===== src/rtl/phase_seq_gen.sv =====
`default_nettype none
// ============================================================================
//  Module      : phase_seq_gen
//  Description : Machine-cycle phase sequencer. Produces a one-hot train of
//                NUM_PHASES phase enables, either free-running (run_i) or as
//                a single cycle on request (step_i). One phase (WAIT_PHASE)
//                can be stretched by wait_i. Completed cycles are counted.
//  Revision    : 1.0 - initial release
// ============================================================================
module phase_seq_gen #(
  parameter int NUM_PHASES = 3,
  parameter int WAIT_PHASE = 0,
  parameter int CNT_W      = 32,
  localparam int IDX_W     = ($clog2(NUM_PHASES) > 1) ? $clog2(NUM_PHASES) : 1
) (
  input  logic                  clk,
  input  logic                  rst_n,
  input  logic                  run_i,
  input  logic                  step_i,
  input  logic                  wait_i,
  output logic [NUM_PHASES-1:0] phase_o,
  output logic [IDX_W-1:0]      phase_idx_o,
  output logic                  cycle_done_o,
  output logic                  busy_o,
  output logic [CNT_W-1:0]      cycle_cnt_o
);

  typedef enum logic [1:0] {
    S_IDLE = 2'd0,
    S_RUN  = 2'd1,
    S_STEP = 2'd2
  } state_t;

  localparam logic [IDX_W-1:0] c_WAIT_IDX = IDX_W'(WAIT_PHASE);
  localparam logic [IDX_W-1:0] c_LAST_IDX = IDX_W'(NUM_PHASES - 1);

  state_t                  r_state;
  logic [IDX_W-1:0]        r_idx;
  logic [CNT_W-1:0]        r_cnt;
  logic [NUM_PHASES-1:0]   r_phase;
  logic                    r_done;
  logic                    r_busy;

  state_t                  w_state_nxt;
  logic [IDX_W-1:0]        w_idx_nxt;
  logic [CNT_W-1:0]        w_cnt_nxt;
  logic [NUM_PHASES-1:0]   w_phase_nxt;
  logic                    w_done_nxt;
  logic                    w_busy_nxt;
  logic                    w_stall;

  // The stretchable phase freezes everything, including the end-of-cycle
  // transition when the stretchable phase is also the last one.
  assign w_stall = (r_idx == c_WAIT_IDX) && wait_i;

  // Next-state, next-index and counter logic; output images follow directly
  // from the next state so every output is a plain register.
  always_comb begin
    w_state_nxt = r_state;
    w_idx_nxt   = r_idx;
    w_cnt_nxt   = r_cnt;
    w_phase_nxt = '0;
    w_done_nxt  = 1'b0;
    w_busy_nxt  = 1'b0;

    case (r_state)
      S_IDLE: begin
        w_idx_nxt = '0;
        if (run_i) begin
          w_state_nxt = S_RUN;
        end else if (step_i) begin
          w_state_nxt = S_STEP;
        end
      end
      S_RUN, S_STEP: begin
        // step_i is deliberately not looked at here: no request is queued.
        if (!w_stall) begin
          if (r_idx == c_LAST_IDX) begin
            w_cnt_nxt   = r_cnt + CNT_W'(1);
            w_idx_nxt   = '0;
            w_state_nxt = run_i ? S_RUN : S_IDLE;
          end else begin
            w_idx_nxt = r_idx + IDX_W'(1);
          end
        end
      end
      default: begin
        w_state_nxt = S_IDLE;
        w_idx_nxt   = '0;
      end
    endcase

    w_busy_nxt = (w_state_nxt != S_IDLE);
    if (w_busy_nxt) begin
      w_phase_nxt[w_idx_nxt] = 1'b1;
      w_done_nxt             = (w_idx_nxt == c_LAST_IDX);
    end
  end

  // State and output registers; reset clears them without waiting for clk.
  always_ff @(posedge clk or negedge rst_n) begin
    if (!rst_n) begin
      r_state <= S_IDLE;
      r_idx   <= '0;
      r_cnt   <= '0;
      r_phase <= '0;
      r_done  <= 1'b0;
      r_busy  <= 1'b0;
    end else begin
      r_state <= w_state_nxt;
      r_idx   <= w_idx_nxt;
      r_cnt   <= w_cnt_nxt;
      r_phase <= w_phase_nxt;
      r_done  <= w_done_nxt;
      r_busy  <= w_busy_nxt;
    end
  end

  assign phase_o      = r_phase;
  assign phase_idx_o  = r_idx;
  assign cycle_done_o = r_done;
  assign busy_o       = r_busy;
  assign cycle_cnt_o  = r_cnt;

endmodule
`default_nettype wire


===== config.mk =====
export PLATFORM = asap7
export DESIGN_NAME = phase_seq_gen
export DESIGN_NICKNAME = d
export VERILOG_FILES = /design/src/rtl/phase_seq_gen.sv
export SDC_FILE = /design/constraint.sdc
export NUM_CORES = 1
export LEC_CHECK = 0
export BUFFER_PORTS_ARGS = -buffer_cell BUFx2_ASAP7_75t_R
export CORE_MARGIN = 1
export CORE_UTILIZATION = 45
export CORNER = BC
export CTS_BUF_LIST = BUFx4_ASAP7_75t_R BUFx8_ASAP7_75t_R
export CTS_CLUSTER_DIAMETER = 5
export CTS_CLUSTER_SIZE = 30
export DETAILED_ROUTE_END_ITERATION = 6
export GPL_ROUTABILITY_DRIVEN = 0
export PLACE_DENSITY = 0.69
export SLEW_MARGIN = 15
export SYNTH_ARGS = -nofsm -noshare
export SYNTH_HDL_FRONTEND = slang
export SYNTH_SLANG_ARGS = --single-unit

===== constraint.sdc =====
# times in ps, capacitances in fF
create_clock -name clk -period 717 [get_ports clk]
set_clock_uncertainty 15 [all_clocks]
set_input_delay 35.85 -clock clk [delete_from_list [all_inputs] [get_ports clk]]
set_output_delay 35.85 -clock clk [all_outputs]
set_load 2 [all_outputs]

Yosys cells after proc, flatten, opt, wreduce, memory -nomap -nowiden
Index checks and enable logic that the tools add are counted.

Flip-flop bits (word level): 41. Bits of input ports: 5. Output and inout bits: 39. Word-level logic and storage cells: 35.

Add/subtract/negate cells: 2. Order comparisons: 2. Equal/unequal tests: 4. Mux-type cells: 13. Bitwise gates (word level): 1. Reductions and logical operators: 7.

Operators by type and width (count): $add A32 B1 Y32 const B (1); $mux W2 (7); $eq A2 B2 Y1 const B (3); $logic_not A2 Y1 (2); $pmux W2 S2 (1); $lt A2 B3 Y1 const B (1); $mux W1 (3); $mux W3 (1); $reduce_and A3 Y1 (1); $add A2 B1 Y2 const B (1); $demux W1 S2 (1); $eq A2 B1 Y1 const B (1); $ge A2 B1 Y1 const B (1); $logic_and A1 B1 Y1 (2); $reduce_bool A2 Y1 (1); $reduce_or A2 Y1 (1); $not A1 Y1 (1).

Depth between registers and ports, before layout
Gate-level depths: netlist (run 1).

Word-level depth: 9. Mapped depth: 6. Gate-level depth less buffers: 5.

Least setup slack after synthesis (run 1)
No wires, ideal clock.

Path kind: register to register. Start point: register r_state[1]. End point: register r_cnt[29] (netlist: cycle_cnt_o[29]). Setup time: 15.3 ps. Data arrival time: 203.4 ps. Required time: 686.7 ps. Path slack: 483.3 ps. Cell stages (with the launch flop): 7. Path buffers: 1. Clock period less this slack: 233.7 ps. Cell sequence: DFFASRHQNx1 > XNOR2x1 > OR3x2 > OR3x2 > BUFx6f > OR5x1 > XNOR2x1.

Longest elaborated chain between the ends: 3.

Ends and longest elaborated chain: start, declared (RTL line 37) `state_t r_state;`; start signal, assigned (RTL line 110) `r_state <= w_state_nxt;`; $eq A2 B1 Y1 or $eq A2 B2 Y1 (tied branches) (RTL line 66) `case (r_state)`; $reduce_or A2 Y1 * (RTL line 66); $reduce_and A3 Y1 (no line) *; end signal, assigned (RTL line 112) `r_cnt <= w_cnt_nxt;`; end, declared (RTL line 39) `logic [CNT_W-1:0] r_cnt;`.

Mark *: on every way between the ends. The rest lies on a longest branch, timed or not. A chain may end at the register's enable or synchronous reset.

Worst setup path after layout (run 1)
Start point: register r_state[1]. End point: register r_cnt[14] (netlist: cycle_cnt_o[14]).

The elaborated chain is that of the path after synthesis.

==> out/results.txt, run 1 <==
Post-CTS Setup Bufs: 0
status: finished, violations left
ratio of cells with drive above 1 in the final layout: 35.0%
CTS sink cnt: 38
Peak supply drop: 1.29 mV
Die Ht: 9.85 µm
routed vias/inst: 5.54
Flop pwr share: 41.3%
register area share after synthesis: 52.0%
number of H-tree levels: 2
WL/cell: 1.44 µm
FP Rows: 28
DP Area: 33.7 µm²
Synth Register Bits: 38
fin. max-slew vios: 0
die width: 9.85 µm
hold_ws: -3.26 ps
critical path startpoint category: register
Tcrit/Tclk final: 34.8%
Synth cell types: 24
Max-Cap Viols: 0
P_int: 123 µW
GR Overflow Total: 0
Die Area: 96.9 µm²
Initial Utilization: 47.1%
failing checks: hold timing
relative max-transition margin: 60.9%
Worst-path clk slew: 16 ps
CTS root buf: BUFx4
via count: 1,733
leakage power: 0.0169 µW
switching share of power: 35.4%
router iterations before antenna repair: 2
r2r startpoint: r_state[1]
hold_buf cts: 1
first-pass GRT wire length: 748 µm
Clk pwr share: 24.8%
Sum Neg Setup Slack: 0 ps
Setup CP Type: register to register
number of gates resized after cts: 0
Port Buffers: 43
Cell Area, Synth: 27.7 µm²
yosys warns: 1
slew of the pin with the lowest slew margin: 125 ps
Detailed Place HPWL: 352 µm
Final ANT Viol Nets: 0
P_sw: 67.7 µW
gr usage total: 6.01%
GR Util M4: 2.33%
Final nets: 262
grt M3 use: 11.1%
Num CTS Buffers: 5
area of the core: 58.8 µm²
setup violators final: 0
max frequency: 4010 MHz
Crit path arrival time: 263 ps
largest net degree at the start of global routing: 39
Comb power frac: 33.8%
async set-reset flop share out of synthesis: 100%
Post-Syn Instances: 173
WL final: 450 µm
CP Capture Type: register
worst skew pair latency: 40 ps
Clock Tree Buf Depth: 2
r2r worst-path depth: 5
drc violations: 0
vias in the first global route: 1,627
RSZ-0062 raised after global routing: no
worst flop-to-flop path endpoint: cycle_cnt_o[14]
worst hold path type: input pin to asynchronous set/reset pin
CTS tree: done
post-route cell area: 34.5 µm²
PwrDens: 5530 mW/mm²
crit-path max FO: 15
Initial DRC Count: 30
area grow syn2layout: 24.6%
# IOs: 44
reg2reg setup slack: 467 ps
GR peak layer: M2
Fin. Hold Viols: 2
top_reg_cell synth: DFFASRHQNx1
ant diodes: 0
Worst EP required: 730 ps
total power: 191 µW
crit path time final: 250 ps
Avg Cell Area, Syn: 0.160 µm²
routing usage on M2: 13.3%
==> worst max path at each step <==
| stage | from | to | slack (ps) | depth (start not counted) |
|---|---|---|---|---|
| 2_1_floorplan | r_state[1] | cycle_cnt_o[29] | 483 | 6 |
| 3_3_place_gp | r_state[1] | cycle_cnt_o[14] | 473 | 5 |
| 3_5_place_dp | r_state[1] | cycle_cnt_o[14] | 471 | 5 |
| 4_1_cts | r_state[1] | cycle_cnt_o[14] | 469 | 5 |
| 5_1_grt | r_state[1] | cycle_cnt_o[14] | 462 | 5 |
| 6_report | r_state[1] | cycle_cnt_o[14] | 467 | 5 |
==> per-layer routing <==
metal | vias up | wire length [µm]
M1 | 664 | -
M2 | 948 | 179
M3 | 92 | 212
M4 | 29 | 35
M5 | 0 | 23
M6 | 0 | 0
M7 | - | 0
==> cell usage in the layout, fill, tap and decap left out, types with 2 or more instances in the layout <==
cell / n
AND3x1: 2
BUFx2: 44
OR2x2: 2
AND4x1: 2
OR3x2: 4
OR4x1: 13
TIEHIx1: 38
OR3x1: 14
XNOR2x1: 10
INVx1: 37
OR5x1: 3
OAI21x1: 2
AND2x2: 3
DFFASRHQNx1: 38
OR4x2: 2
OR3x4: 3
NOR2x1: 5
AOI21x1: 3
XNOR2x2: 20
BUFx4: 7
OA21x2: 2
==> synth_stat cells (3+ instances only) <==
cell,n,area share [%]
NOR2x1,5,1.6
DFFASRHQNx1,38,52
OR3x2,4,1.5
XNOR2x1,10,6.3
OR5x1,3,1.3
AOI21x1,3,1.3
INVx1,37,5.8
BUFx2,3,0.79
OR3x4,3,1.4
OR3x1,14,4.4
XNOR2x2,20,12
AND2x2,3,0.95
OR4x1,13,4.8
==> per-stage QoR <==
stage / cells / hold slack [ps] / setup slack (ps) / utilization, %
final: 313 / -3.26 / 467 / 58.7
after global routing: 313 / 2.61 / 462 / 58.7
after CTS: 313 / 2.02 / 469 / 58.7
after detailed placement: 305 / 27.0 / 471 / 57.4
after global placement: 305 / 26.6 / 473 / 57.4
after floorplan: 210 / 3.95 / 483 / -
==> final cells by class <==
class,instances,area (µm²)
fillers,338,24.3
flip-flops and latches,38,14.4
multi-input cells,92,11.2
repair buffers,44,3.21
inverters,38,1.68
tie cells,38,1.66
well taps,56,1.63
clock buffers,7,0.714
==> registers in the layout, indices dropped and copies added, names as in the netlist <==
name,count
busy_o,1
cycle_cnt_o,32
cycle_done_o,1
phase_idx_o,1
phase_o,1
r_state,2
==> cell families (layout without fill, tap and decap cells) <==
group | Yosys count | in the layout | synth area share [%]
AND/OR/NAND/NOR | 54 | 54 | 19.2
AO/OA/AOI/OAI | 7 | 7 | 2.84
other | 1 | 38 | 0.158
XOR/XNOR | 31 | 31 | 18.5
buffers and inverters | 42 | 89 | 7.37
flip-flops | 38 | 38 | 52.0
==> critical path, cell delays in order, from the launching register on <==
cell,delay [ps]
DFFASRHQNx1,59
XNOR2x1,23
OR3x2,33
OR3x2,43
OR3x4,38
XNOR2x2,21
==> power by group through the flow <==
stage                     Sequential (µW)  Clock (µW)  Combinational, µW
after floorplan                      79.3           0               49.6
after global placement               80.2           0               64.2
after detailed placement             80.5           0               64.7
after CTS                            79.0        48.3               65.1
after global routing                 79.7        50.6               67.9
final                                78.9        47.5               64.6
No activity file was read; power rests on OpenSTA's default activity.
==> run 2: changes to the inputs <==
==> constraint.sdc (replaced) <==
# times in ps, capacitances in fF
create_clock -name clk -period 250 [get_ports clk]
set_clock_uncertainty 15 [all_clocks]
set_input_delay 12.5 -clock clk [delete_from_list [all_inputs] [get_ports clk]]
set_output_delay 12.5 -clock clk [all_outputs]
set_load 2 [all_outputs]
==> out/results.txt, run 2 (same netlist as run 1, synthesis figures left out) <==
RSZ-0062 raised after global routing: no
worst skew pair latency: 41 ps (about the same)
Die Area: 96.9 µm² (unchanged)
ant diodes: 0 (unchanged)
area grow syn2layout: 30.8%
Worst-path clk slew: 16 ps (about the same)
CP Capture Type: register
via count: 1,830 (+5.6%)
leakage power: 0.0189 µW (+12%)
PwrDens: 15,800 mW/mm² (+190%)
max frequency: 4100 MHz (+2.5%)
FP Rows: 28 (unchanged)
Num CTS Buffers: 5 (unchanged)
number of gates resized after cts: 0 (unchanged)
CP bufs+invs: 0 (unchanged)
setup violators final: 0 (unchanged)
Util after Layout: 61.7% (+3.0 points)
crit-path most repeated cell: OR3x2
Crit path arrival time: 256 ps (-7 ps)
Layout Cells excl Fill: 334 (+6.7%)
router iterations before antenna repair: 3 (+1)
# IOs: 44 (unchanged)
Setup CP Type: register to register
CTS root buf: BUFx4
Final ANT Viol Nets: 0 (unchanged)
CP Cell Sequence: OR4x1, OR3x2, OR3x2, OR3x4, XNOR2x2
fillers: 327 (-3.3%)
GR peak layer: M2
GR Overflow Total: 0 (unchanged)
grt M3 use: 11.3% (+0.22 points)
most common cell after layout, fill and taps aside: BUFx2
gr usage total: 5.97% (-0.041 points)
Peak supply drop: 4.43 mV (+240%)
Port Buffers: 43 (unchanged)
largest net degree at the start of global routing: 39 (unchanged)
routing usage on M2: 12.9% (-0.46 points)
GR Util M4: 2.25% (-0.083 points)
routed vias/inst: 5.48 (-1.0%)
failing checks: hold timing
Die Ht: 9.85 µm (unchanged)
critical path startpoint category: register
Final nets: 284 (+8.4%)
drc violations: 0 (unchanged)
hold_ws: -1.89 ps (+1.37 ps)
worst hold path type: input pin to asynchronous set/reset pin
Largest register FFs: 32 (unchanged)
first-pass GRT wire length: 746 µm (-0.27%)
relative max-transition margin: 58.3% (-2.5 points)
CTS tree: done
Worst path slowest cell: DFFASRHQNx1
vias in the first global route: 1,716 (+5.5%)
number of H-tree levels: 2 (unchanged)
Initial DRC Count: 21 (-30%)
commonest non-fill, non-tap cells in the layout: 55 x BUFx2, 38 x DFFASRHQNx1, 38 x TIEHIx1
Worst EP required: 262 ps (-468 ps)
Clock Tree Buf Depth: 2 (unchanged)
status: finished, violations left
Sum Neg Setup Slack: 0 ps (unchanged)
CP max stage delay: 51 ps (-8 ps)
Fin. Hold Viols: 2 (unchanged)
Detailed Place HPWL: 348 µm (-1.2%)
die width: 9.85 µm (unchanged)
area of the core: 58.8 µm² (unchanged)
Max-Cap Viols: 0 (unchanged)
CTS sink cnt: 38 (unchanged)
ratio of cells with drive above 1 in the final layout: 39.9% (+4.9 points)
Tcrit/Tclk final: 97.5% (+63 points)
Initial Utilization: 47.1% (unchanged)
WL final: 455 µm (+1.1%)
crit-path max FO: 15 (unchanged)
WL/cell: 1.36 µm (-5.2%)
CP top delay family: simple AND/OR/NAND/NOR gates
DP Cell Count: 313 (+2.6%)
slew of the pin with the lowest slew margin: 133 ps (+8.10 ps)
fin. max-slew vios: 0 (unchanged)
crit path time final: 244 ps (-5.97 ps)
## run 2: report_power, final
group          switching [µW]  internal, µW
clock                    67.7          66.0
combinational             108           116
sequential               22.4           193
## run 2: tightest hold or removal path: stages
cell   delay [ps]
BUFx2          10
BUFx2          11
BUFx2          45
## run 2: area by class of cell
type                    instances  area [µm²]  area share, %
clock buffers                   6       0.685           1.89
inverters                      38        1.68           4.63
multi-input cells              92        11.2           30.9
flip-flops and latches         38        14.4           39.7
well taps                      56        1.63           4.51
tie cells                      38        1.66           4.59
repair buffers                 66        4.97           13.7
## run 2: metrics by stage
stage                     power [µW]  area [µm²]  worst slack, ps
after detailed placement         436        34.4             6.26
final                            573        36.2             6.36
after floorplan                  370        29.3             16.3
after global routing             593        36.2             1.27
after global placement           434        34.4             8.94
after CTS                        576        36.0             4.53
## run 2: routing by layer
layer  wire length [µm]  share of wire [%]
M2                  174                 38
M3                  219                 48
M4                   37                8.1
M5                   24                5.3
M6                    0                  0
M7                    0                  0
## run 2: worst paths after layout
path                                  from               to  slack, ps  depth (start not counted)
setup reg to reg            cycle_cnt_o[1]  cycle_cnt_o[18]          6                          5
hold reg to reg            cycle_cnt_o[31]  cycle_cnt_o[31]         27                          2
min in group clk                    wait_i   phase_idx_o[0]          5                          6
hold / removal                       rst_n  cycle_cnt_o[14]         -2                          3
max in group asynchronous            rst_n   cycle_cnt_o[9]        192                          3
setup / recovery            cycle_cnt_o[1]  cycle_cnt_o[18]          6                          5
## run 2: timing repair
item	CTS	global route
endpoints found under the hold margin	42	0
hold buffers	12	0
setup buffers	0	3
endpoints found under the setup margin	0	1
==> run 3: changes to the inputs <==
==> constraint.sdc (replaced) <==
# times in ps, capacitances in fF
create_clock -name clk -period 240 [get_ports clk]
set_clock_uncertainty 15 [all_clocks]
set_input_delay 12 -clock clk [delete_from_list [all_inputs] [get_ports clk]]
set_output_delay 12 -clock clk [all_outputs]
set_load 2 [all_outputs]
==> out/results.txt, run 3 (same netlist as run 1, synthesis figures left out) <==
critical path startpoint category: register
Worst-path clk slew: 17 ps (about the same)
failing checks: hold timing
Die Ht: 9.85 µm (unchanged)
PwrDens: 16,900 mW/mm² (+6.9%)
FP Rows: 28 (unchanged)
number of H-tree levels: 2 (unchanged)
Sum Neg Setup Slack: 0 ps (unchanged)
critical path launch point: cycle_cnt_o[3]
worst hold path type: input pin to asynchronous set/reset pin
leakage power: 0.0188 µW (-0.24%)
Fin. Hold Viols: 6 (+4)
gr usage total: 6.33% (+0.35 points)
reg2reg setup slack: 8 ps (about the same)
crit-path most repeated cell: OR3x2
Clk pwr share: 24.2% (+0.9 points)
Comb power frac: 39.6% (+0.5 points)
area of the core: 58.8 µm² (unchanged)
Detailed Place HPWL: 366 µm (+5.3%)
fin. max-slew vios: 0 (unchanged)
Port Buffers: 43 (unchanged)
Max-Cap Viols: 0 (unchanged)
commonest non-fill, non-tap cells in the layout: 54 x BUFx2, 38 x DFFASRHQNx1, 38 x TIEHIx1
Clock Tree Buf Depth: 2 (unchanged)
Critical Path Sink: cycle_cnt_o[16]
area grow syn2layout: 31.3%
worst flop-to-flop path endpoint: cycle_cnt_o[16]
CTS sink cnt: 38 (unchanged)
RSZ-0062 raised after global routing: no
routed vias/inst: 5.52 (+0.82%)
# IOs: 44 (unchanged)
slew of the pin with the lowest slew margin: 130 ps (-3.49 ps)
r2r worst-path depth: 5 (unchanged)
worst skew pair latency: 41 ps (about the same)
Num CTS Buffers: 5 (unchanged)
Initial DRC Count: 34 (+62%)
Worst path slowest cell: DFFASRHQNx1
CP Cell Sequence: OR4x1, OR3x2, OR3x2, OR3x4, XNOR2x2
largest net degree at the start of global routing: 39 (unchanged)
Final ANT Viol Nets: 0 (unchanged)
r2r startpoint: cycle_cnt_o[3]
Setup CP Type: register to register
WL/cell: 1.42 µm (+4.0%)
crit-path max FO: 14 (-1)
ratio of cells with drive above 1 in the final layout: 40.4% (+0.43 points)
number of gates resized after cts: 0 (unchanged)
CTS tree: done
most common cell after layout, fill and taps aside: BUFx2
CP top delay family: simple AND/OR/NAND/NOR gates
hold_ws: -5.63 ps (-3.74 ps)
CP Capture Type: register
first-pass GRT wire length: 792 µm (+6.2%)
CTS root buf: BUFx4
Die Area: 96.9 µm² (unchanged)
crit path time final: 232 ps (-11.3 ps)
Tcrit/Tclk final: 96.8% (-0.66 points)
P_int: 398 µW (+6.3%)
Crit path arrival time: 246 ps (-10 ps)
die width: 9.85 µm (unchanged)
Peak supply drop: 4.19 mV (-5.4%)
fillers: 350 (+7.0%)
status: finished, violations left
relative max-transition margin: 59.4% (+1.1 points)
setup violators final: 0 (unchanged)
switching share of power: 35.2% (+0.56 points)
WL final: 476 µm (+4.6%)
GR Overflow Total: 0 (unchanged)
CP bufs+invs: 0 (unchanged)
Initial Utilization: 47.1% (unchanged)
P_sw: 216 µW (+9.0%)
Final nets: 284 (unchanged)
max frequency: 4300 MHz (+4.9%)
ant diodes: 0 (unchanged)
Worst EP required: 253 ps (-9 ps)
drc violations: 0 (unchanged)
Largest register FFs: 32 (unchanged)
via count: 1,856 (+1.4%)
Crit path depth: 5 (unchanged)
Flop pwr share: 36.1% (-1.5 points)
vias in the first global route: 1,788 (+4.2%)
router iterations before antenna repair: 2 (-1)
CP max stage delay: 45 ps (-6 ps)
-- run 3: power groups by stage --
stage | clock network, µW | registers, µW | logic [µW]
floorplan | 0 | 237 | 148
global placement | 0 | 229 | 229
detailed placement | 0 | 229 | 232
CTS | 152 | 224 | 237
global route | 159 | 224 | 256
finish | 149 | 222 | 243
-- run 3: area by class of cell --
type / instances / area [µm²] / share of cell area, %
clock buffer: 7 / 0.714 / 1.96
sequential: 38 / 14.4 / 39.6
inverter: 38 / 1.68 / 4.61
tap: 56 / 1.63 / 4.49
clock inverter: 1 / 0.0729 / 0.200
timing repair buffer: 66 / 4.99 / 13.7
tie: 38 / 1.66 / 4.57
multi-input combinational: 92 / 11.2 / 30.8
-- run 3: timing repair --
item | in CTS | in global routing
hold buffers | 11 | 0
setup buffers | 0 | 1
endpoints found under the setup margin | 0 | 4
hold endpoints to repair | 43 | 0
-- run 3: routing by layer --
| metal | track usage (%) | up-vias | wire, µm |
|---|---|---|---|
| M5 | 2.60 | 0 | 19 |
| M6 | 0 | 0 | 0 |
| M3 | 12.4 | 103 | 238 |
| M1 | - | 708 | - |
| M2 | 13.8 | 1014 | 179 |
| M7 | 0 | - | 0 |
| M4 | 2.16 | 31 | 37 |
-- run 3: worst min path at each step --
stage,slack (ps),to
floorplan,-20,busy_o
global placement,13,phase_idx_o[0]
detailed placement,13,phase_idx_o[0]
CTS,0.9,cycle_cnt_o[12]
global route,1,cycle_cnt_o[14]
finish,-6,cycle_cnt_o[12]
-- run 3: worst min-delay path, stage by stage --
cell	delay, ps
BUFx2	10
BUFx2	11
BUFx2	47
-- run 3: metrics by stage --
| step | worst slack [ps] | power (µW) | std cells | utilization (%) | area, µm² |
|---|---|---|---|---|---|
| final | 7.70 | 614 | 336 | 61.9 | 36.4 |
| after detailed placement | 5.01 | 461 | 316 | 59.0 | 34.7 |
| after global routing | 4.64 | 638 | 336 | 61.9 | 36.4 |
| after floorplan | 6.29 | 385 | 210 | - | 29.3 |
| after global placement | 6.93 | 458 | 316 | 59.0 | 34.7 |
| after CTS | 3.27 | 613 | 335 | 61.7 | 36.3 |
